This run uses the ASAP7 PDK with modified .lib files. The gates' delay, capacitance and power values were changed, so the results differ from those of the original ASAP7. The other PDK files (.lef, .gds, wire RC) are unchanged.

File: src/rtl/fx_mode_sequencer_if.sv
// Sync and mode-control bundle between the host/timing side and fx_mode_sequencer.
// The host drives sync inputs and mode requests; the sequencer returns the mode and delayed sync.
interface fx_mode_sequencer_if;
    logic       vsync_in;
    logic       hsync_in;
    logic       de_in;
    logic [3:0] mode_req;
    logic       mode_req_valid;
    logic       auto_en;
    logic [7:0] auto_frames;
    logic [3:0] mode_out;
    logic       mode_pending;
    logic       mode_err;
    logic       frame_start;
    logic       vsync_out;
    logic       hsync_out;
    logic       de_out;

    modport master (
        output vsync_in, hsync_in, de_in, mode_req, mode_req_valid, auto_en, auto_frames,
        input  mode_out, mode_pending, mode_err, frame_start, vsync_out, hsync_out, de_out
    );

    modport slave (
        input  vsync_in, hsync_in, de_in, mode_req, mode_req_valid, auto_en, auto_frames,
        output mode_out, mode_pending, mode_err, frame_start, vsync_out, hsync_out, de_out
    );
endinterface

File: src/rtl/fx_mode_sequencer.sv
// Effect-mode sequencer: applies host mode requests (or auto-cycle steps) only at frame
// boundaries and delays hsync/vsync/de to line up with the effect-stage pixel pipeline.
module fx_mode_sequencer #(
    parameter int unsigned SYNC_DELAY = 1,
    parameter bit          VS_POL     = 1'b1,
    parameter logic [3:0]  RESET_MODE = 4'b0000
) (
    input logic                pxclk,
    input logic                rst_n,
    fx_mode_sequencer_if.slave bus
);
    typedef enum logic {
        IDLE,
        PEND
    } state_t;

    state_t     state, state_nxt;
    logic [3:0] pend_mode, pend_mode_nxt;
    logic [3:0] mode_q, mode_nxt;
    logic [7:0] frame_cnt, frame_cnt_nxt;
    logic       vs_act, vs_q, frame_start_q, mode_err_q;
    logic       req_ok, auto_on;
    logic [2:0] sync_sr [SYNC_DELAY];

    function automatic logic is_valid(input logic [3:0] m);
        return (m <= 4'd5) || ((m >= 4'd7) && (m <= 4'd10));
    endfunction

    // Auto-cycle order skips the invalid code 6 and wraps 10 -> 0.
    function automatic logic [3:0] next_mode(input logic [3:0] m);
        logic [3:0] n;
        case (m)
            4'd0, 4'd1, 4'd2, 4'd3, 4'd4: n = m + 4'd1;
            4'd5:                         n = 4'd7;
            4'd7, 4'd8, 4'd9:             n = m + 4'd1;
            default:                      n = 4'd0;
        endcase
        return n;
    endfunction

    assign vs_act  = (bus.vsync_in == VS_POL);
    assign req_ok  = bus.mode_req_valid && is_valid(bus.mode_req);
    assign auto_on = bus.auto_en && (bus.auto_frames != '0);

    always_ff @(posedge pxclk) begin
        if (!rst_n) begin
            state         <= IDLE;
            pend_mode     <= RESET_MODE;
            mode_q        <= RESET_MODE;
            frame_cnt     <= '0;
            vs_q          <= 1'b0;
            frame_start_q <= 1'b0;
            mode_err_q    <= 1'b0;
        end else begin
            state         <= state_nxt;
            pend_mode     <= pend_mode_nxt;
            mode_q        <= mode_nxt;
            frame_cnt     <= frame_cnt_nxt;
            vs_q          <= vs_act;
            frame_start_q <= vs_act && !vs_q;
            mode_err_q    <= bus.mode_req_valid && !is_valid(bus.mode_req);
        end
    end

    always_comb begin
        state_nxt     = state;
        pend_mode_nxt = pend_mode;
        mode_nxt      = mode_q;
        frame_cnt_nxt = auto_on ? frame_cnt : '0;
        if (frame_start_q) begin
            // Boundary priority: same-cycle request, then held request, then auto step.
            if (req_ok) begin
                mode_nxt      = bus.mode_req;
                state_nxt     = IDLE;
                frame_cnt_nxt = '0;
            end else if (state == PEND) begin
                mode_nxt      = pend_mode;
                state_nxt     = IDLE;
                frame_cnt_nxt = '0;
            end else if (auto_on) begin
                // >= so that shrinking auto_frames below the count still steps next frame.
                if (frame_cnt >= (bus.auto_frames - 8'd1)) begin
                    mode_nxt      = next_mode(mode_q);
                    frame_cnt_nxt = '0;
                end else begin
                    frame_cnt_nxt = frame_cnt + 8'd1;
                end
            end
        end else if (req_ok) begin
            state_nxt     = PEND;
            pend_mode_nxt = bus.mode_req;
        end
    end

    always_ff @(posedge pxclk) begin
        if (!rst_n) begin
            for (int unsigned i = 0; i < SYNC_DELAY; i++) begin
                sync_sr[i] <= '0;
            end
        end else begin
            sync_sr[0] <= {bus.vsync_in, bus.hsync_in, bus.de_in};
            for (int unsigned i = 1; i < SYNC_DELAY; i++) begin
                sync_sr[i] <= sync_sr[i-1];
            end
        end
    end

    assign bus.mode_out     = mode_q;
    assign bus.mode_pending = (state == PEND);
    assign bus.mode_err     = mode_err_q;
    assign bus.frame_start  = frame_start_q;
    assign bus.vsync_out    = sync_sr[SYNC_DELAY-1][2];
    assign bus.hsync_out    = sync_sr[SYNC_DELAY-1][1];
    assign bus.de_out       = sync_sr[SYNC_DELAY-1][0];
endmodule
File: src/flat_wrapper.sv
// flat-port wrapper written by rule: the top's interface ports become plain ports
module fx_mode_sequencer_flat 
#(
    parameter int unsigned SYNC_DELAY = 1,
    parameter bit          VS_POL     = 1'b1,
    parameter logic [3:0]  RESET_MODE = 4'b0000
)
  (pxclk, rst_n, bus_vsync_in, bus_hsync_in, bus_de_in, bus_mode_req, bus_mode_req_valid, bus_auto_en, bus_auto_frames, bus_mode_out, bus_mode_pending, bus_mode_err, bus_frame_start, bus_vsync_out, bus_hsync_out, bus_de_out);
  fx_mode_sequencer_if bus_i ();
  input logic pxclk;
  input logic rst_n;
  input wire logic [$bits(bus_i.vsync_in)-1:0] bus_vsync_in;
  input wire logic [$bits(bus_i.hsync_in)-1:0] bus_hsync_in;
  input wire logic [$bits(bus_i.de_in)-1:0] bus_de_in;
  input wire logic [$bits(bus_i.mode_req)-1:0] bus_mode_req;
  input wire logic [$bits(bus_i.mode_req_valid)-1:0] bus_mode_req_valid;
  input wire logic [$bits(bus_i.auto_en)-1:0] bus_auto_en;
  input wire logic [$bits(bus_i.auto_frames)-1:0] bus_auto_frames;
  output wire logic [$bits(bus_i.mode_out)-1:0] bus_mode_out;
  output wire logic [$bits(bus_i.mode_pending)-1:0] bus_mode_pending;
  output wire logic [$bits(bus_i.mode_err)-1:0] bus_mode_err;
  output wire logic [$bits(bus_i.frame_start)-1:0] bus_frame_start;
  output wire logic [$bits(bus_i.vsync_out)-1:0] bus_vsync_out;
  output wire logic [$bits(bus_i.hsync_out)-1:0] bus_hsync_out;
  output wire logic [$bits(bus_i.de_out)-1:0] bus_de_out;
  assign bus_i.vsync_in = bus_vsync_in;
  assign bus_i.hsync_in = bus_hsync_in;
  assign bus_i.de_in = bus_de_in;
  assign bus_i.mode_req = bus_mode_req;
  assign bus_i.mode_req_valid = bus_mode_req_valid;
  assign bus_i.auto_en = bus_auto_en;
  assign bus_i.auto_frames = bus_auto_frames;
  assign bus_mode_out = bus_i.mode_out;
  assign bus_mode_pending = bus_i.mode_pending;
  assign bus_mode_err = bus_i.mode_err;
  assign bus_frame_start = bus_i.frame_start;
  assign bus_vsync_out = bus_i.vsync_out;
  assign bus_hsync_out = bus_i.hsync_out;
  assign bus_de_out = bus_i.de_out;
  fx_mode_sequencer #(.SYNC_DELAY(SYNC_DELAY), .VS_POL(VS_POL), .RESET_MODE(RESET_MODE)) u_core (.pxclk(pxclk), .rst_n(rst_n), .bus(bus_i));
endmodule
File: config.mk
export PLATFORM = asap7
export DESIGN_NAME = fx_mode_sequencer_flat
export DESIGN_NICKNAME = d
export VERILOG_FILES = /design/src/rtl/fx_mode_sequencer_if.sv /design/src/rtl/fx_mode_sequencer.sv /design/src/flat_wrapper.sv
export SDC_FILE = /design/constraint.sdc
export NUM_CORES = 1
export LEC_CHECK = 0
export ABC_AREA = 1
export ABC_CLOCK_PERIOD_IN_PS = 530
export BUFFER_PORTS_ARGS = -buffer_cell BUFx2_ASAP7_75t_R
export CORE_ASPECT_RATIO = 0.75
export CORE_MARGIN = 1
export CORE_UTILIZATION = 50
export CORNER = TC
export CTS_BUF_LIST = BUFx2_ASAP7_75t_R BUFx4_ASAP7_75t_R BUFx8_ASAP7_75t_R
export CTS_CLUSTER_DIAMETER = 30
export DETAILED_ROUTE_END_ITERATION = 10
export GPL_TIMING_DRIVEN = 0
export PLACE_DENSITY_LB_ADDON = 0.15
export SYNTH_ARGS = -nofsm -noshare
export SYNTH_HDL_FRONTEND = slang
export SYNTH_SLANG_ARGS = --single-unit
export TC_NLDM_LIB_FILES = /design/modified/asap7sc7p5t_AO_RVT_TT_nldm_211120.lib /design/modified/asap7sc7p5t_INVBUF_RVT_TT_nldm_220122.lib /design/modified/asap7sc7p5t_OA_RVT_TT_nldm_211120.lib /design/modified/asap7sc7p5t_SIMPLE_RVT_TT_nldm_211120.lib /design/modified/asap7sc7p5t_SEQ_RVT_TT_nldm_220123.lib
export TNS_END_PERCENT = 1
File: constraint.sdc
# times in ps, capacitances in fF
create_clock -name pxclk -period 530 [get_ports pxclk]
set_input_delay 0 -clock pxclk [delete_from_list [all_inputs] [get_ports pxclk]]
set_output_delay 0 -clock pxclk [all_outputs]
set_load 0.5 [all_outputs]
File: asap7_excerpts/config.mk
# From asap7/config.mk (excerpt)
# The design's config.mk overrides what is set with ?=.
export DONT_USE_CELLS          = *x1p*_ASAP7* *xp*_ASAP7*
export DONT_USE_CELLS          += SDF* ICG*
export MIN_ROUTING_LAYER       ?= M2
export MIN_CLK_ROUTING_LAYER   ?= M4
export MAX_ROUTING_LAYER       ?= M7
File: asap7_excerpts/tech.lef
# From asap7/lef/asap7_tech_1x_201209.lef (excerpt)
LAYER M2
  TYPE ROUTING ;
  DIRECTION HORIZONTAL ;
  WIDTH 0.018 ;
  PITCH 0.045 0.036 ;
END M2
LAYER M3
  TYPE ROUTING ;
  DIRECTION VERTICAL ;
  PITCH 0.036 ;
  WIDTH 0.018 ;
END M3
LAYER M4
  TYPE ROUTING ;
  DIRECTION HORIZONTAL ;
  PITCH 0.048 ;
  WIDTH 0.024 ;
END M4
LAYER M5
  TYPE ROUTING ;
  DIRECTION VERTICAL ;
  PITCH 0.048 ;
  WIDTH 0.024 ;
END M5
LAYER M6
  TYPE ROUTING ;
  DIRECTION HORIZONTAL ;
  PITCH 0.064 ;
  WIDTH 0.032 ;
END M6
LAYER M7
  TYPE ROUTING ;
  DIRECTION VERTICAL ;
  PITCH 0.064 ;
  WIDTH 0.032 ;
  TYPE ROUTING ;
  DIRECTION VERTICAL ;
END M7
# From asap7/lef/asap7sc7p5t_28_R_1x_220121a.lef (excerpt)
SITE asap7sc7p5t
  CLASS CORE ;
  SIZE 0.054 BY 0.270 ;
END asap7sc7p5t
File: asap7_excerpts/setRC.tcl
# From asap7/setRC.tcl (excerpt)
# Resistance in kohm and capacitance in fF, per um of wire. Final timing uses extracted values instead.
set_layer_rc -layer M2 -resistance 4.62311E-02 -capacitance 1.84542E-01
set_layer_rc -layer M3 -resistance 3.63251E-02 -capacitance 1.53955E-01
set_layer_rc -layer M4 -resistance 2.03083E-02 -capacitance 1.89434E-01
set_layer_rc -layer M5 -resistance 1.93005E-02 -capacitance 1.71593E-01
set_layer_rc -layer M6 -resistance 1.18619E-02 -capacitance 1.76146E-01
set_layer_rc -layer M7 -resistance 1.25311E-02 -capacitance 1.47030E-01
set_wire_rc -signal -resistance 3.23151E-02 -capacitance 1.73323E-01
set_wire_rc -clock -resistance 5.13971E-02 -capacitance 1.44549E-01
File: asap7_excerpts/modified/cells.lib
/* modified .lib: these are not the original PDK's values */
/* An excerpt, not the whole library; the values are the modified ones that the flow read. It holds,
   for a selection of cell families, the type with the most total area after synthesis of run 1.
   Some cells of the worst setup path after synthesis of run 1 are included. Some of that path's
   arcs have their delay table, with only the index points near the path's slews and loads. Further
   tables are examples, with their first few index points only. All files have the units and
   conditions of the first. Everything else is left out. */
/* /design/modified/asap7sc7p5t_AO_RVT_TT_nldm_211120.lib (modified) */
library (asap7sc7p5t_AO_RVT_TT_nldm_211120) {
  delay_model : table_lookup;
  capacitive_load_unit (1,ff);
  leakage_power_unit : "1pW";
  time_unit : "1ps";
  voltage_unit : "1V";
  nom_voltage : 0.7;
  lu_table_template (delay_template_7x7_x1) {
    variable_1 : input_net_transition;
    variable_2 : total_output_net_capacitance;
  }
  cell (AOI21x1_ASAP7_75t_R) {
    area : 0.11664;
    leakage_power () {
      value : 135.846;
    }
    pin (Y) {
      direction : output;
      function : "(!A1 * !B) + (!A2 * !B)";
      max_capacitance : 23.04;
      timing () {
        related_pin : "A1";
        timing_sense : negative_unate;
        timing_type : combinational;
        cell_rise (delay_template_7x7_x1) {
          index_1 ("5, 10");
          index_2 ("0.36, 0.72, 1.44");
          values ( \
            "12.7472, 15.1311, 19.7117", \
            "14.6929, 17.0542, 21.6622" \
          );
        }
      }
    }
    pin (A1) {
      direction : input;
      capacitance : 1.13477;
    }
    pin (A2) {
      direction : input;
      capacitance : 0.982555;
    }
    pin (B) {
      direction : input;
      capacitance : 1.15706;
    }
  }
}
/* /design/modified/asap7sc7p5t_INVBUF_RVT_TT_nldm_220122.lib (modified) */
library (asap7sc7p5t_INVBUF_RVT_TT_nldm_211120) {
  lu_table_template (delay_template_7x7_x1) {
    variable_1 : input_net_transition;
    variable_2 : total_output_net_capacitance;
  }
  cell (BUFx2_ASAP7_75t_R) {
    area : 0.0729;
    leakage_power () {
      value : 210.096;
    }
    pin (Y) {
      direction : output;
      function : "A";
      max_capacitance : 92.16;
      timing () {
        related_pin : "A";
        timing_sense : positive_unate;
        timing_type : combinational;
        cell_rise (delay_template_7x7_x1) {
          index_1 ("5, 10, 20");
          index_2 ("1.44, 2.88");
          values ( \
            "15.4252, 18.4452", \
            "17.0444, 20.001", \
            "19.9869, 22.9635" \
          );
        }
      }
    }
    pin (A) {
      direction : input;
      capacitance : 0.619764;
    }
  }
  cell (INVx1_ASAP7_75t_R) {
    area : 0.04374;
    leakage_power () {
      value : 73.1571;
    }
    pin (Y) {
      direction : output;
      function : "!A";
      max_capacitance : 46.08;
      timing () {
        related_pin : "A";
        timing_sense : negative_unate;
        timing_type : combinational;
        cell_rise (delay_template_7x7_x1) {
          index_1 ("5, 10, 20, 40");
          index_2 ("1.44, 2.88");
          values ( \
            "15.1555, 23.9863", \
            "17.8885, 26.6619", \
            "23.5136, 32.5935", \
            "31.8758, 43.4836" \
          );
        }
      }
    }
    pin (A) {
      direction : input;
      capacitance : 0.626127;
    }
  }
  cell (INVx2_ASAP7_75t_R) {
    area : 0.05832;
    pin (Y) {
      direction : output;
      function : "!A";
      max_capacitance : 92.16;
      timing () {
        related_pin : "A";
        timing_sense : negative_unate;
        timing_type : combinational;
        cell_fall (delay_template_7x7_x1) {
          index_1 ("40, 80");
          index_2 ("2.88, 5.76");
          values ( \
            "26.603, 37.3165", \
            "35.2754, 50.2664" \
          );
        }
      }
    }
    pin (A) {
      direction : input;
      capacitance : 1.20474;
    }
  }
}
/* /design/modified/asap7sc7p5t_OA_RVT_TT_nldm_211120.lib (modified) */
library (asap7sc7p5t_OA_RVT_TT_nldm_211120) {
  lu_table_template (delay_template_7x7_x1) {
    variable_1 : input_net_transition;
    variable_2 : total_output_net_capacitance;
  }
  cell (OA21x2_ASAP7_75t_R) {
    area : 0.10206;
    leakage_power () {
      value : 188.491;
    }
    pin (Y) {
      direction : output;
      function : "(A1 * B) + (A2 * B)";
      max_capacitance : 92.16;
      timing () {
        related_pin : "A1";
        timing_sense : positive_unate;
        timing_type : combinational;
        cell_fall (delay_template_7x7_x1) {
          index_1 ("10, 20");
          index_2 ("1.44, 2.88");
          values ( \
            "39.9357, 45.4638", \
            "43.9482, 49.4698" \
          );
        }
      }
    }
    pin (A1) {
      direction : input;
      capacitance : 0.771011;
    }
    pin (A2) {
      direction : input;
      capacitance : 0.812998;
    }
    pin (B) {
      direction : input;
      capacitance : 0.795989;
    }
  }
}
/* /design/modified/asap7sc7p5t_SIMPLE_RVT_TT_nldm_211120.lib (modified) */
library (asap7sc7p5t_SIMPLE_RVT_TT_nldm_211120) {
  lu_table_template (delay_template_7x7_x1) {
    variable_1 : input_net_transition;
    variable_2 : total_output_net_capacitance;
  }
  power_lut_template (power_template_7x7_x1) {
    variable_1 : input_transition_time;
    variable_2 : total_output_net_capacitance;
  }
  cell (AND2x2_ASAP7_75t_R) {
    area : 0.08748;
    leakage_power () {
      value : 125.82;
    }
    pin (Y) {
      direction : output;
      function : "(A * B)";
      max_capacitance : 92.16;
      timing () {
        related_pin : "A";
        timing_sense : positive_unate;
        timing_type : combinational;
        cell_rise (delay_template_7x7_x1) {
          index_1 ("5, 10, 20");
          index_2 ("1.44, 2.88, 5.76");
          values ( \
            "19.4254, 23.0074, 29.2308", \
            "20.6363, 24.2075, 30.4549", \
            "22.944, 26.5091, 32.7406" \
          );
        }
      }
    }
    pin (A) {
      direction : input;
      capacitance : 0.512326;
    }
    pin (B) {
      direction : input;
      capacitance : 0.557901;
    }
  }
  cell (NAND2x1_ASAP7_75t_R) {
    area : 0.08748;
    leakage_power () {
      value : 104.008;
    }
    pin (Y) {
      direction : output;
      function : "(!A) + (!B)";
      max_capacitance : 46.08;
      timing () {
        related_pin : "A";
        timing_sense : negative_unate;
        timing_type : combinational;
        cell_rise (delay_template_7x7_x1) {
          index_1 ("5, 10, 20");
          index_2 ("0.72, 1.44");
          values ( \
            "14.7355, 18.9446", \
            "17.1713, 21.5187", \
            "22.366, 26.6314" \
          );
        }
      }
    }
    pin (A) {
      direction : input;
      capacitance : 1.0991;
    }
    pin (B) {
      direction : input;
      capacitance : 1.09927;
    }
  }
  cell (NOR2x1_ASAP7_75t_R) {
    area : 0.08748;
    leakage_power () {
      value : 141.969;
    }
    pin (Y) {
      direction : output;
      function : "(!A * !B)";
      max_capacitance : 46.08;
      timing () {
        related_pin : "B";
        timing_sense : negative_unate;
        timing_type : combinational;
        cell_rise (delay_template_7x7_x1) {
          index_1 ("10, 20");
          index_2 ("0.72, 1.44, 2.88");
          values ( \
            "8.35357, 10.9473, 15.8003", \
            "10.559, 13.6097, 18.5958" \
          );
        }
      }
      internal_power () {
        related_pin : "B";
        rise_power (power_template_7x7_x1) {
          index_1 ("5, 10, 20");
          index_2 ("0.72, 1.44, 2.88");
          values ( \
            "0.187026, 0.190692, 0.193326", \
            "0.181097, 0.186737, 0.188302", \
            "0.177026, 0.180031, 0.18337" \
          );
        }
      }
    }
    pin (A) {
      direction : input;
      capacitance : 1.15156;
    }
    pin (B) {
      direction : input;
      capacitance : 1.16976;
    }
  }
  cell (OR3x1_ASAP7_75t_R) {
    area : 0.08748;
    leakage_power () {
      value : 135.338;
    }
    pin (Y) {
      direction : output;
      function : "(A) + (B) + (C)";
      max_capacitance : 46.08;
      timing () {
        related_pin : "B";
        timing_sense : positive_unate;
        timing_type : combinational;
        cell_fall (delay_template_7x7_x1) {
          index_1 ("10, 20, 40");
          index_2 ("0.72, 1.44, 2.88");
          values ( \
            "29.9991, 33.764, 39.9987", \
            "32.5144, 36.2809, 42.512", \
            "37.2187, 41.0311, 47.3133" \
          );
        }
      }
    }
    pin (A) {
      direction : input;
      capacitance : 0.692066;
    }
    pin (B) {
      direction : input;
      capacitance : 0.647083;
    }
    pin (C) {
      direction : input;
      capacitance : 0.647417;
    }
  }
  cell (XOR2x2_ASAP7_75t_R) {
    area : 0.16038;
    leakage_power () {
      value : 363.728;
    }
    pin (Y) {
      direction : output;
      function : "(A * !B) + (!A * B)";
      max_capacitance : 92.16;
      timing () {
        related_pin : "A";
        timing_sense : positive_unate;
        timing_type : combinational;
        when : "!B";
        cell_rise (delay_template_7x7_x1) {
          index_1 ("5, 10");
          index_2 ("1.44, 2.88");
          values ( \
            "20.3816, 23.8383", \
            "21.449, 24.9032" \
          );
        }
      }
      internal_power () {
        related_pin : "B";
        when : "!A";
        rise_power (power_template_7x7_x1) {
          index_1 ("5, 10");
          index_2 ("1.44, 2.88");
          values ( \
            "0.283224, 0.292082", \
            "0.279216, 0.288563" \
          );
        }
      }
    }
    pin (A) {
      direction : input;
      capacitance : 0.884004;
    }
    pin (B) {
      direction : input;
      capacitance : 0.93315;
    }
  }
}
/* /design/modified/asap7sc7p5t_SEQ_RVT_TT_nldm_220123.lib (modified) */
library (asap7sc7p5t_SEQ_RVT_TT_nldm_220123) {
  lu_table_template (delay_template_7x7) {
    variable_1 : input_net_transition;
    variable_2 : total_output_net_capacitance;
  }
  power_lut_template (passive_power_template_7x1) {
    variable_1 : input_transition_time;
  }
  cell (DFFHQNx1_ASAP7_75t_R) {
    area : 0.2916;
    leakage_power () {
      value : 241.224;
    }
    pin (QN) {
      direction : output;
      function : "IQN";
      max_capacitance : 46.08;
      timing () {
        related_pin : "CLK";
        timing_sense : non_unate;
        timing_type : rising_edge;
        cell_rise (delay_template_7x7) {
          index_1 ("5, 10");
          index_2 ("1.44, 2.88, 5.76");
          values ( \
            "47.1002, 54.3224, 66.4323", \
            "48.6756, 55.8993, 68.0076" \
          );
        }
      }
    }
    pin (CLK) {
      direction : input;
      capacitance : 0.598167;
      internal_power () {
        when : "(!D * !QN)";
        fall_power (passive_power_template_7x1) {
          index_1 ("5, 10");
          values ( \
            "0.539407, 0.536181" \
          );
        }
      }
    }
    pin (D) {
      direction : input;
      capacitance : 0.704116;
    }
    ff (IQN,IQNN) {
      clocked_on : "CLK";
      next_state : "!D";
    }
  }
}
The following results are with the modified .lib, not the original.
After elaboration in Yosys (flattened, before gate mapping) --
Memory sizes are Yosys's and may differ from the RTL's. Index checks and enable logic that the tools add are counted.
Operators by class: add/subtract/negate cells 3, order comparisons 4, equal/unequal tests 8, muxes and demuxes 15, bitwise gates (word level) 2, reduce and logical (&&, ||, !) cells 17
Operators by type and width (number):
- $mux W8 | 6
- $mux W4 | 4
- $eq A4 B3 Y1 const B | 3
- $add A8 B1 Y8 const B | 1
- $eq A4 B2 Y1 const B | 2
- $eq A4 B4 Y1 const B | 2
- $ge A8 B8 Y1 | 1
- $pmux W4 S2 | 1
- $reduce_bool A8 Y1 | 1
- $reduce_or A8 Y1 | 1
- $sub A8 B1 Y8 const B | 1
- $reduce_bool A3 Y1 | 2
- $logic_and A1 B1 Y1 | 5
- $add A4 B1 Y4 const B | 1
- $eq A4 B1 Y1 const B | 1
- $ge A4 B3 Y1 const B | 1
- $le A4 B3 Y1 const B | 1
- $le A4 B4 Y1 const B | 1
- $logic_not A4 Y1 | 1
- $mux W1 | 3
- $mux W3 | 1
- $reduce_and A3 Y1 | 1
- $reduce_or A3 Y1 | 1
- $logic_not A1 Y1 | 2
- 4 further kinds | 5
Word-level totals: bits in registers 20, memory bits (writable) 3, memories 1
Memory list:
- u_core.sync_sr | depth 1, bits a word 3, rd ports 1, clocked after memory_dff 0, wr ports 1, RTL line fx_mode_sequencer.sv:23 | logic [2:0] sync_sr [SYNC_DELAY];

Logic depth before layout (Yosys ltp) --
Gate-level depths: netlist of run 1.
depth after elaboration 7, mapped depth 13

Worst setup path before layout of run 1 --
Ideal clock, no wire load.
kind register to register, start register u_core.mode_q[1] (netlist: u_core.bus.mode_out[1]), end register u_core.mode_q[1] (netlist: u_core.bus.mode_out[1]), setup time 19.2 ps, arrival 273.9 ps, required time 510.8 ps, setup slack 236.9 ps, cell stages (with the launch flop) 11, path buffers 0, cell sequence DFFHQNx1 -> INVx2 -> OR3x1 -> OA21x2 -> INVx1 -> NOR2x1 -> NOR2x1 -> NOR2x1 -> NOR2x1 -> NOR3x1 -> NOR3x1
Between the ends: longest elaborated chain between the ends 7
Ends and longest elaborated chain:
- start, declared | RTL line fx_mode_sequencer.sv:19 | logic [3:0] mode_q, mode_nxt;
- start signal, assigned | RTL line fx_mode_sequencer.sv:57 | mode_q <= mode_nxt;
- $eq A4 B1 Y1 (tied with other cells) | RTL line fx_mode_sequencer.sv:32 | case (m)
- $reduce_or A8 Y1 (no source line)
- $pmux W4 S2 (*) | RTL line fx_mode_sequencer.sv:32
- $mux W4 (*) | RTL line fx_mode_sequencer.sv:82 | if (frame_cnt >= (bus.auto_frames - 8'd1)) begin
- $mux W4 (*) | RTL line fx_mode_sequencer.sv:80 | end else if (auto_on) begin
- $mux W4 (*) | RTL line fx_mode_sequencer.sv:76 | end else if (state == PEND) begin
- $mux W4 (*) | RTL line fx_mode_sequencer.sv:72 | if (req_ok) begin
Mark *: on every way between the ends. The rest lies on a longest branch, timed or not. The select of a mux whose other input is x is not followed. A chain may end at the register's enable or synchronous reset.

Final worst setup path of run 1 --
start register u_core.mode_q[1] (netlist: u_core.bus.mode_out[1]), end register u_core.mode_q[3] (netlist: u_core.bus.mode_out[3])
Same word-level chain as after synthesis.

The excerpt's cells in the synthesized netlist of run 1 --
Instances and area:
- DFFHQNx1 | number 22, area 6.415 um2
- NOR2x1 | number 39, area 3.412 um2
- XOR2x2 | number 14, area 2.245 um2
- AOI21x1 | number 15, area 1.750 um2
- INVx1 | number 34, area 1.487 um2
- OA21x2 | number 14, area 1.429 um2
- AND2x2 | number 14, area 1.225 um2
- NAND2x1 | number 5, area 0.437 um2
- INVx2 | number 6, area 0.350 um2
- BUFx2 | number 4, area 0.292 um2
- OR3x1 | number 2, area 0.175 um2
- other types (14) | number 49, area 6.328 um2
- all cells | number 218, area 25.544 um2

Cell delays on the worst setup path before layout of run 1 --
Ideal clock, no wire load.
Start of the path: kind register to register, clock arrival at the launching flip-flop 0.0 ps
Arcs:
- DFFHQNx1 | arc CLK -> QN, edge in and out rise -> rise, input slew 0.0 ps, fanout 5, output load 4.78 fF, cell delay 60.7 ps, arrival at the output 60.7 ps
- INVx2 | arc A -> Y, edge in and out rise -> fall, input slew 47.9 ps, fanout 5, output load 3.91 fF, cell delay 32.5 ps, arrival at the output 93.2 ps
- OR3x1 | arc B -> Y, edge in and out fall -> fall, input slew 36.3 ps, fanout 1, output load 0.77 fF, cell delay 36.6 ps, arrival at the output 129.8 ps
- OA21x2 | arc A1 -> Y, edge in and out fall -> fall, input slew 13.4 ps, fanout 1, output load 0.63 fF, cell delay 38.2 ps, arrival at the output 168.0 ps
- INVx1 | arc A -> Y, edge in and out fall -> rise, input slew 15.0 ps, fanout 2, output load 2.22 fF, cell delay 25.5 ps, arrival at the output 193.5 ps
- NOR2x1 | arc A -> Y, edge in and out rise -> fall, input slew 35.3 ps, fanout 1, output load 1.17 fF, cell delay 16.6 ps, arrival at the output 210.1 ps
- NOR2x1 | arc B -> Y, edge in and out fall -> rise, input slew 16.7 ps, fanout 1, output load 1.17 fF, cell delay 11.6 ps, arrival at the output 221.8 ps
- NOR2x1 | arc B -> Y, edge in and out rise -> fall, input slew 14.4 ps, fanout 1, output load 1.17 fF, cell delay 10.3 ps, arrival at the output 232.1 ps
- NOR2x1 | arc B -> Y, edge in and out fall -> rise, input slew 18.3 ps, fanout 1, output load 1.36 fF, cell delay 12.8 ps, arrival at the output 244.9 ps
- NOR3x1 | arc C -> Y, edge in and out rise -> fall, input slew 15.9 ps, fanout 1, output load 1.42 fF, cell delay 15.5 ps, arrival at the output 260.3 ps
- NOR3x1 | arc C -> Y, edge in and out fall -> rise, input slew 20.2 ps, fanout 1, output load 0.70 fF, cell delay 13.5 ps, arrival at the output 273.9 ps
End of the path: arrival 273.9 ps, required time 510.8 ps, setup slack 236.9 ps

The following results are with the modified .lib, not the original.
==> impl_metrics.yaml, run 1 <==
worst_setup_path:
  cp_num_cells: 8
  cp_cell_sequence: "INVx2 -> OA21x2 -> OR3x1 -> AOI21x1 -> AOI21x1 -> INVx1 -> NOR3x1 -> NOR3x1"
  critical_path_class: "reg2reg"
  critPathLaunchType: "flip-flop"
  endpoint_kind: "flip-flop"
  cp_data_required_time_ps: 569
  cp_slowest_cell: "DFFHQNx1"
  cp.buffers_inverters: 2
  max_stage_delay_ps: 74
  cp_top_family: "compound AO/OA/AOI/OAI gates"
  cp_max_fo: 5
  arrival_ps: 352
  reg2reg_depth: 8
timing:
  final.setup.worst_slack_ps: 217
  worst_pin_slew_ps: 82.0
  final_max_slew_viol_count: 0
  rsz0062_at_grt: "no"
  fmax_ghz: 3.20
  final-setup-viol-count: 0
  post-route-period-util_pct: 59.0
  slew_headroom_pct: 74.4
  timing.final.crit_period_ps: 313
  hold_viol_final: 0
  whs_ps: 4.66
  fin_skew_ps: 5.07
  final.setup.tns_ps: 0
finish:
  area_delta_synth_final_pct: 18.8
  seqCellArea_um2: 6.42
  antenna_cells: 0
  nFillCells: 286
  layout-drive-gt1-share_pct: 46.2
  final_cells: 310
  fin_nets: 286
  multiInputGateArea_um2: 16.6
detailed_routing:
  detail_route.wl_per_cell_um: 1.25
  wl_m3_um: 155
  drt-pass1-iter-count: 2
  dr_total_vias: 1696
  totalWireLength_um: 388
  m2_length_um: 181
  wl_m4_um: 30
  ant_nets: 0
  via_per_inst: 5.47
  post-route-drc-count: 0
  drt_iter0_drc: 27
placement:
  place_congestion: 0.496
  dp_hpwl_um: 317
  portBuffers: 28
  post-place-ws_ps: 219
  place_inst: 290
synth:
  seq_area_frac_synth_pct: 25.1
  synth_cells: 218
  synthFlopType: "DFFHQNx1"
  synth.area.top_cells: "DFFHQNx1, NOR2x1, XOR2x2"
  synth_seq_cells: 22
  synth_top_area_share_pct: 25.1
  synth_nets: 237
  yosys_warnings: 1
  synth_cell_types: 25
  synthMostInstantiatedCell: "NOR2x1"
  yosysTopAreaCell: "DFFHQNx1"
  synth_area_um2: 25.5
  asyncSetResetFlopFracSynth_pct: 0
  postSynthAreaPerCell_um2: 0.117
  synthTopCellsByCount: "NOR2x1, INVx1, DFFHQNx1"
outcome:
  status: "complete, no violations"
power_and_ir_drop:
  vdd_ir_drop_max_mv: 1.95
  p_total_uw: 115
  p_per_area_nw_per_um2: 3790
  power.leakage_uw: 0.0341
global_route:
  grt_max_degree: 14
  grt_pass1_vias: 1640
  grt_use_total_pct: 6.12
  grt_pass1_wl_um: 661
  grt_overflow: 0
die:
  die_w_um: 10.3
  coreArea_um2: 48.8
  start_util_pct: 52.4
  ios: 29
  row_count: 22
  die_h_um: 8.19
  die_area_um2: 84.0
worst_hold_path:
  hp-class: "in2reg"
  worstHoldPathCells: 3
cts:
  clkTransAtPathRegs_ps: 43
  cts_max_level: 1
  cts_tree: "done"
  clock_latency_ps: 48
  cts_buffer_depth: 2
  cts-root-buf: "BUFx2"
  clock-sinks: 22
  cts_made_buffers: 3
flow_run:
  max_cap_viol_count: 0
[cells by family (layout without fill, tap and decap cells)]
logic type | after synthesis | after routing | synth area share, %
AO/OA/AOI/OAI | 32 | 32 | 14.0
XOR/XNOR | 17 | 17 | 10.7
buffers and inverters | 49 | 97 | 9.87
flip-flops | 22 | 22 | 25.1
AND/OR/NAND/NOR | 98 | 98 | 40.3
[cell type report]
cell class,count,area share [%]
multi-input cells,147,54.7
repair buffers,44,10.6
well taps,44,4.23
plain buffers,4,0.961
clock inverters,1,0.288
inverters,45,7.35
clock buffers,3,0.721
flip-flops and latches,22,21.1
[power breakdown]
group          internal [uW]  switching [uW]
combinational           17.4            20.0
clock                   9.05            19.0
sequential              48.0            1.50
total                   74.4            40.5
[worst min-delay path, delay by kind of cell]
family / cells / cell delay, ps
compound gates: 1 / 38
buf+inv: 2 / 32
[path summary, 6_finish.rpt]
kind                                              from                endpoint  slack, ps
worst max-delay path            u_core.bus.mode_out[1]  u_core.bus.mode_out[3]        217
worst min register to register             u_core.vs_q  u_core.bus.frame_start         67
worst min-delay path                   bus_mode_req[3]     u_core.pend_mode[3]          5
worst max register to register  u_core.bus.mode_out[1]  u_core.bus.mode_out[3]        217
[routing by layer]
metal	vias up	part of all wire (%)	track usage, %
M2	854	47	15.4
M5	0	5.4	2.13
M1	763	-	-
M7	-	0	0
M3	58	40	10.2
M4	21	7.7	2.58
M6	0	0	0
[timing repair]
action,4_1_cts,5_1_grt
hold buffers,16,0
endpoints found under the hold margin,8,0
setup buffers,0,0
resized for setup,0,0
[cells in the final DEF, fill, tap and decap left out, drive strengths merged]
cell type / instances
NAND2: 5
XNOR2: 3
AND2: 17
NOR3: 11
OR4: 1
OR3: 3
DFFHQN: 22
OAI21: 1
OA211: 1
INV: 46
AND3: 14
OA21: 14
XOR2: 14
AOI211: 1
AOI21: 15
NOR2: 47
BUF: 51
[through the flow]
step / area [um^2] / utilization, %
floorplan: 25.5 / -
global placement: 28.9 / 59.2
detailed placement: 28.9 / 59.2
CTS: 30.3 / 62.2
global route: 30.3 / 62.2
finish: 30.3 / 62.2
[sequential cells by signal, summed over array words and instances, names as in the netlist]
signal / count
u_core.bus.mode_err: 1
u_core.pend_mode: 4
u_core.bus.mode_out: 4
u_core.vs_q: 1
u_core.bus.frame_start: 1
u_core.bus.mode_pending: 1
u_core.sync_sr: 2
u_core.frame_cnt: 8
No activity file was read; power rests on OpenSTA's default activity.
==> run 2: changes to the inputs <==
- ABC_AREA: 1 -> 0
- ABC_CLOCK_PERIOD_IN_PS: 530 -> 320
- clock period: 530 -> 320 ps (I/O delays scaled with it)
The following results are with the modified .lib, not the original.
==> impl_metrics.yaml, run 2 <==
finish:
  mostFrequentLayoutCell: "BUFx2"
  fin_area_um2: 28.4
  regMostFlops: "u_core.frame_cnt"
  fin_nets: 264
  nFillCells: 240
  final_cell_mix: "BUFx2, INVx1, DFFHQNx1"
  largest_reg_flops: 8
  layout-drive-gt1-share_pct: 49.2
  area_delta_synth_final_pct: 23.1
  antenna_cells: 0
global_route:
  grt_pass1_vias: 1880
  grt_pass1_wl_um: 816
  grt_use_total_pct: 7.95
  grt_max_degree: 14
  grt_overflow: 0
synth:
  synth_compound_area_share_pct: 34.4
  yosysTopAreaCell: "DFFHQNx1"
  synth-xor-area-share_pct: 3.47
  synthFlopType: "DFFHQNx1"
  postSynthAreaPerCell_um2: 0.120
  synth_simple_gate_area_share_pct: 27.1
  synthMostInstantiatedCell: "INVx1"
  asyncSetResetFlopFracSynth_pct: 0
  synth_cell_types: 32
  synth_seq_cells: 22
  synth_area_um2: 23.1
  synth_fa_ha_area_share_pct: 0
  synthTopCellsByCount: "INVx1, DFFHQNx1, OA211x2"
  synth_nets: 211
  synth_cells: 192
  synth_top_area_share_pct: 27.8
  synth.area.top_cells: "DFFHQNx1, OA211x2, AND2x2"
  synth_comb_area_leader: "compound AO/OA/AOI/OAI gates"
  yosys_warnings: 1
  seq_area_frac_synth_pct: 27.8
detailed_routing:
  wl_m4_um: 45
  ant_nets: 0
  dr_total_vias: 2015
  totalWireLength_um: 490
  drt-pass1-iter-count: 4
  wl_m3_um: 224
  post-route-drc-count: 0
  m2_length_um: 203
  detail_route.wl_per_cell_um: 1.71
  drt_iter0_drc: 55
  via_per_inst: 7.05
cts:
  clock_latency_ps: 48
  clkTransAtPathRegs_ps: 44
  cts_buffer_depth: 2
  cts-root-buf: "BUFx2"
  clock-sinks: 22
  cts_max_level: 1
  cts_tree: "done"
  cts_made_buffers: 3
worst_setup_path:
  critical_path_class: "reg2reg"
  reg2reg_depth: 9
  cp_max_fo: 9
  endpoint_kind: "flip-flop"
  cp_num_cells: 9
  cp.buffers_inverters: 2
  cp_top_family: "compound AO/OA/AOI/OAI gates"
  arrival_ps: 439
  rrSetupSlack_ps: -66
  critPathLaunchType: "flip-flop"
  cp_data_required_time_ps: 372
  cp_slowest_cell: "OA211x2"
  cp_cell_sequence: "BUFx6f -> OR4x1 -> OAI21x1 -> AO211x2 -> AO32x2 -> NOR2x1 -> BUFx3 -> OA211x2 -> AO21x2"
  max_stage_delay_ps: 61
power_and_ir_drop:
  power.leakage_uw: 0.0315
  vdd_ir_drop_max_mv: 2.35
  p_per_area_nw_per_um2: 6320
die:
  die_area_um2: 77.6
  start_util_pct: 52.3
  row_count: 21
  die_w_um: 9.85
  die_h_um: 7.88
  coreArea_um2: 44.1
  ios: 29
placement:
  post-place-ws_ps: -153
  place_congestion: 0.534
  dp_hpwl_um: 366
  portBuffers: 25
  placed_area_um2: 26.1
timing:
  worst_pin_slew_ps: 108
  slew_headroom_pct: 66.3
  fmax_ghz: 2.59
  final.setup.worst_slack_ps: -66.4
  final_max_slew_viol_count: 0
  final.setup.tns_ps: -700
  timing.final.crit_period_ps: 386
  rsz0062_at_grt: "yes"
  post-route-period-util_pct: 121
  fin_skew_ps: 4.73
  final-setup-viol-count: 12
  whs_ps: 1.32
  hold_viol_final: 0
worst_hold_path:
  worstHoldPathCells: 2
  hp-class: "in2reg"
outcome:
  violations: "negative setup slack"
  status: "complete, but fails checks"
flow_run:
  max_cap_viol_count: 0
-- run 2: stage by stage --
| stage | cells | util [%] | total power, uW |
|---|---|---|---|
| floorplan | 192 | - | 118 |
| global placement | 259 | 59.3 | 129 |
| detailed placement | 259 | 59.3 | 130 |
| CTS | 284 | 63.9 | 179 |
| global route | 286 | 64.5 | 184 |
| finish | 286 | 64.5 | 180 |
-- run 2: final timing paths --
check                      startpoint                      to
setup / recovery  u_core.frame_cnt[6]     u_core.frame_cnt[6]
hold / removal        bus_mode_req[2]     u_core.pend_mode[2]
setup reg to reg  u_core.frame_cnt[6]     u_core.frame_cnt[6]
hold reg to reg           u_core.vs_q  u_core.bus.frame_start
-- run 2: area by class of cell --
| cell class | count | area (um^2) | share of cell area (%) |
|---|---|---|---|
| Buffer | 8 | 0.656 | 2.31 |
| Clock buffer | 3 | 0.219 | 0.770 |
| Clock inverter | 1 | 0.0875 | 0.308 |
| Inverter | 25 | 1.12 | 3.95 |
| Multi-Input combinational cell | 137 | 15.0 | 52.7 |
| Sequential cell | 22 | 6.44 | 22.7 |
| Tap cell | 42 | 1.22 | 4.31 |
| Timing Repair Buffer | 48 | 3.67 | 12.9 |
-- run 2: power breakdown --
part | leakage [uW] | total, uW | internal, uW | switching (uW)
Combinational | 0.0258 | 51.1 | 26.3 | 24.7
Clock | 0.000461 | 47.2 | 15.0 | 32.2
Sequential | 0.00525 | 81.3 | 79.1 | 2.20
Total | 0.0315 | 180 | 120 | 59.1
-- run 2: logic make-up after synthesis --
group / count (synthesis)
AO/OA/AOI/OAI: 66
AND/OR/NAND/NOR: 66
buffers and inverters: 33
flip-flops: 22
XOR/XNOR: 5
-- run 2: what timing repair did --
action	CTS	global route
endpoints found under the setup margin	12	12
hold buffers	13	0
setup buffers	8	2
pin swaps	5	6
endpoints found under the hold margin	5	0
gates resized for setup	2	4
-- run 2: layer usage --
metal | up-vias | part of all wire (%) | track usage [%]
M7 | - | 0 | 0
M6 | 0 | 0 | 0
M5 | 0 | 3.5 | 2.20
M4 | 20 | 9.2 | 2.14
M3 | 132 | 46 | 16.3
M2 | 1062 | 41 | 18.0
M1 | 801 | - | -
==> run 3: changes to the inputs <==
- CORE_UTILIZATION: 50 -> 30
- HOLD_SLACK_MARGIN: default -> 8.0
The following results are with the modified .lib, not the original.
==> impl_metrics.yaml, run 3 (synthesis results as in run 2) <==
worst_setup_path:
  reg2reg_depth: 9
  cp_max_fo: 6
  rr_startpoint: "u_core.frame_cnt[6]"
  path_common_cell: "OAI21x1"
  critical_path_class: "reg2reg"
  r2r-end: "u_core.bus.mode_out[0]"
  cp_slowest_cell: "AO32x2"
  rrSetupSlack_ps: -73
  cp_cell_sequence: "BUFx6f -> OR4x1 -> OAI21x1 -> AO211x2 -> AO32x2 -> OAI21x1 -> BUFx3 -> OR3x1 -> OA211x2"
  endpoint_kind: "flip-flop"
  crit_end: "u_core.bus.mode_out[0]"
  cp_data_required_time_ps: 368
  cp_top_family: "compound AO/OA/AOI/OAI gates"
  arrival_ps: 440
  cp.buffers_inverters: 2
  critPathLaunchType: "flip-flop"
  cp_num_cells: 9
  max_stage_delay_ps: 61
  crit_start: "u_core.frame_cnt[6]"
detailed_routing:
  drt-pass1-iter-count: 3
  via_per_inst: 6.52
  ant_nets: 0
  dr_total_vias: 2016
  drt_iter0_drc: 61
  post-route-drc-count: 0
  totalWireLength_um: 494
  detail_route.wl_per_cell_um: 1.60
placement:
  dp_hpwl_um: 364
  post-place-ws_ps: -161
  place_inst: 271
  place_congestion: 0.524
  portBuffers: 25
cts:
  cts_max_level: 1
  clkTransAtPathRegs_ps: 45
  cts_made_buffers: 3
  clock_latency_ps: 48
  cts_tree: "done"
  cts-root-buf: "BUFx2"
  cts_buffer_depth: 2
  clock-sinks: 22
die:
  die_w_um: 12.1
  start_util_pct: 31.4
  die_h_um: 9.60
  row_count: 27
  die_area_um2: 116
  coreArea_um2: 73.6
  ios: 29
worst_hold_path:
  hp-class: "in2reg"
finish:
  area_delta_synth_final_pct: 28.3
  layout-drive-gt1-share_pct: 51.8
  mostFrequentLayoutCell: "BUFx2"
  final_cell_mix: "BUFx2, INVx1, DFFHQNx1"
  antenna_cells: 0
  largest_reg_flops: 8
  regMostFlops: "u_core.frame_cnt"
  fin_nets: 275
  final_cells: 309
  utilization_pct: 40.2
timing:
  hold_viol_final: 0
  fmax_ghz: 2.55
  worst_pin_slew_ps: 103
  rsz0062_at_grt: "yes"
  whs_ps: 16.7
  final.setup.worst_slack_ps: -72.6
  post-route-period-util_pct: 123
  fin_skew_ps: 4.74
  final-setup-viol-count: 12
  timing.final.crit_period_ps: 393
  final_max_slew_viol_count: 0
  slew_headroom_pct: 67.8
flow_run:
  max_cap_viol_count: 0
global_route:
  grt_use_total_pct: 5.34
  grt_pass1_wl_um: 804
  grt_overflow: 0
  grt_pass1_vias: 1767
  grt_max_degree: 14
power_and_ir_drop:
  p_total_uw: 183
  vdd_ir_drop_max_mv: 2.22
  p_per_area_nw_per_um2: 6190
  power.leakage_uw: 0.0327
outcome:
  status: "complete, but fails checks"
  violations: "negative setup slack"
[run 3: cell count changes in the layout (fill, tap and decap cells not counted), sizes merged]
cell,previous run,this run
BUF,59,70
[run 3: through the flow]
| stage | TNS (ps) | area, um^2 |
|---|---|---|
| after floorplan | -982 | 23.1 |
| after global placement | -2003 | 26.5 |
| after detailed placement | -1915 | 26.5 |
| after CTS | -753 | 29.3 |
| after global routing | -859 | 29.6 |
| final | -733 | 29.6 |
[run 3: worst reg2reg max path, stage delays in order, from the launching register on]
cell and delay (ps):
DFFHQNx1 56, BUFx6f 21, OR4x1 39, OAI21x1 25
AO211x2 49, AO32x2 61, OAI21x1 25, BUFx3 27
OR3x1 30, OA211x2 59
[run 3: worst min path at each step]
| stage | slack [ps] | depth (start not counted) | from | to |
|---|---|---|---|---|
| final | 17 | 4 | bus_auto_en | u_core.frame_cnt[2] |
| after CTS | 15 | 3 | bus_mode_req[2] | u_core.pend_mode[2] |
| after global placement | 20 | 2 | bus_mode_req_valid | u_core.bus.mode_err |
| after global routing | 15 | 3 | bus_mode_req[0] | u_core.pend_mode[0] |
| after detailed placement | 20 | 2 | bus_mode_req_valid | u_core.bus.mode_err |
| after floorplan | 3 | 1 | bus_mode_req_valid | u_core.bus.mode_err |
[run 3: metal layers]
metal | track usage (%) | vias to the layer above | wire, um
M3 | 9.14 | 90 | 204
M5 | 1.63 | 0 | 19
M1 | - | 823 | -
M7 | 0 | - | 0
M4 | 1.74 | 16 | 33
M6 | 0 | 0 | 0
M2 | 13.5 | 1087 | 236
[run 3: power breakdown]
group	total (uW)	leakage, uW	switching, uW	internal, uW
registers	81.3	0.00525	2.17	79.1
logic	54.2	0.0270	25.5	28.7
clock network	47.8	0.000461	32.8	15.0
total	183	0.0327	60.4	123
[run 3: timing repair]
action | in CTS | in global routing
hold buffers | 23 | 0
endpoints found under the hold margin | 12 | 0
setup buffers | 8 | 3
endpoints found under the setup margin | 12 | 12
gates cloned | 0 | 0
pin swaps | 8 | 7
resized for setup | 5 | 1
[run 3: cell type report]
cell class	count	area [um^2]
Buffer	8	0.656
Clock buffer	3	0.219
Clock inverter	1	0.0875
Fill cell	393	44.0
Inverter	25	1.11
Multi-Input combinational cell	137	15.1
Sequential cell	22	6.44
Tap cell	54	1.57
Timing Repair Buffer	59	4.46
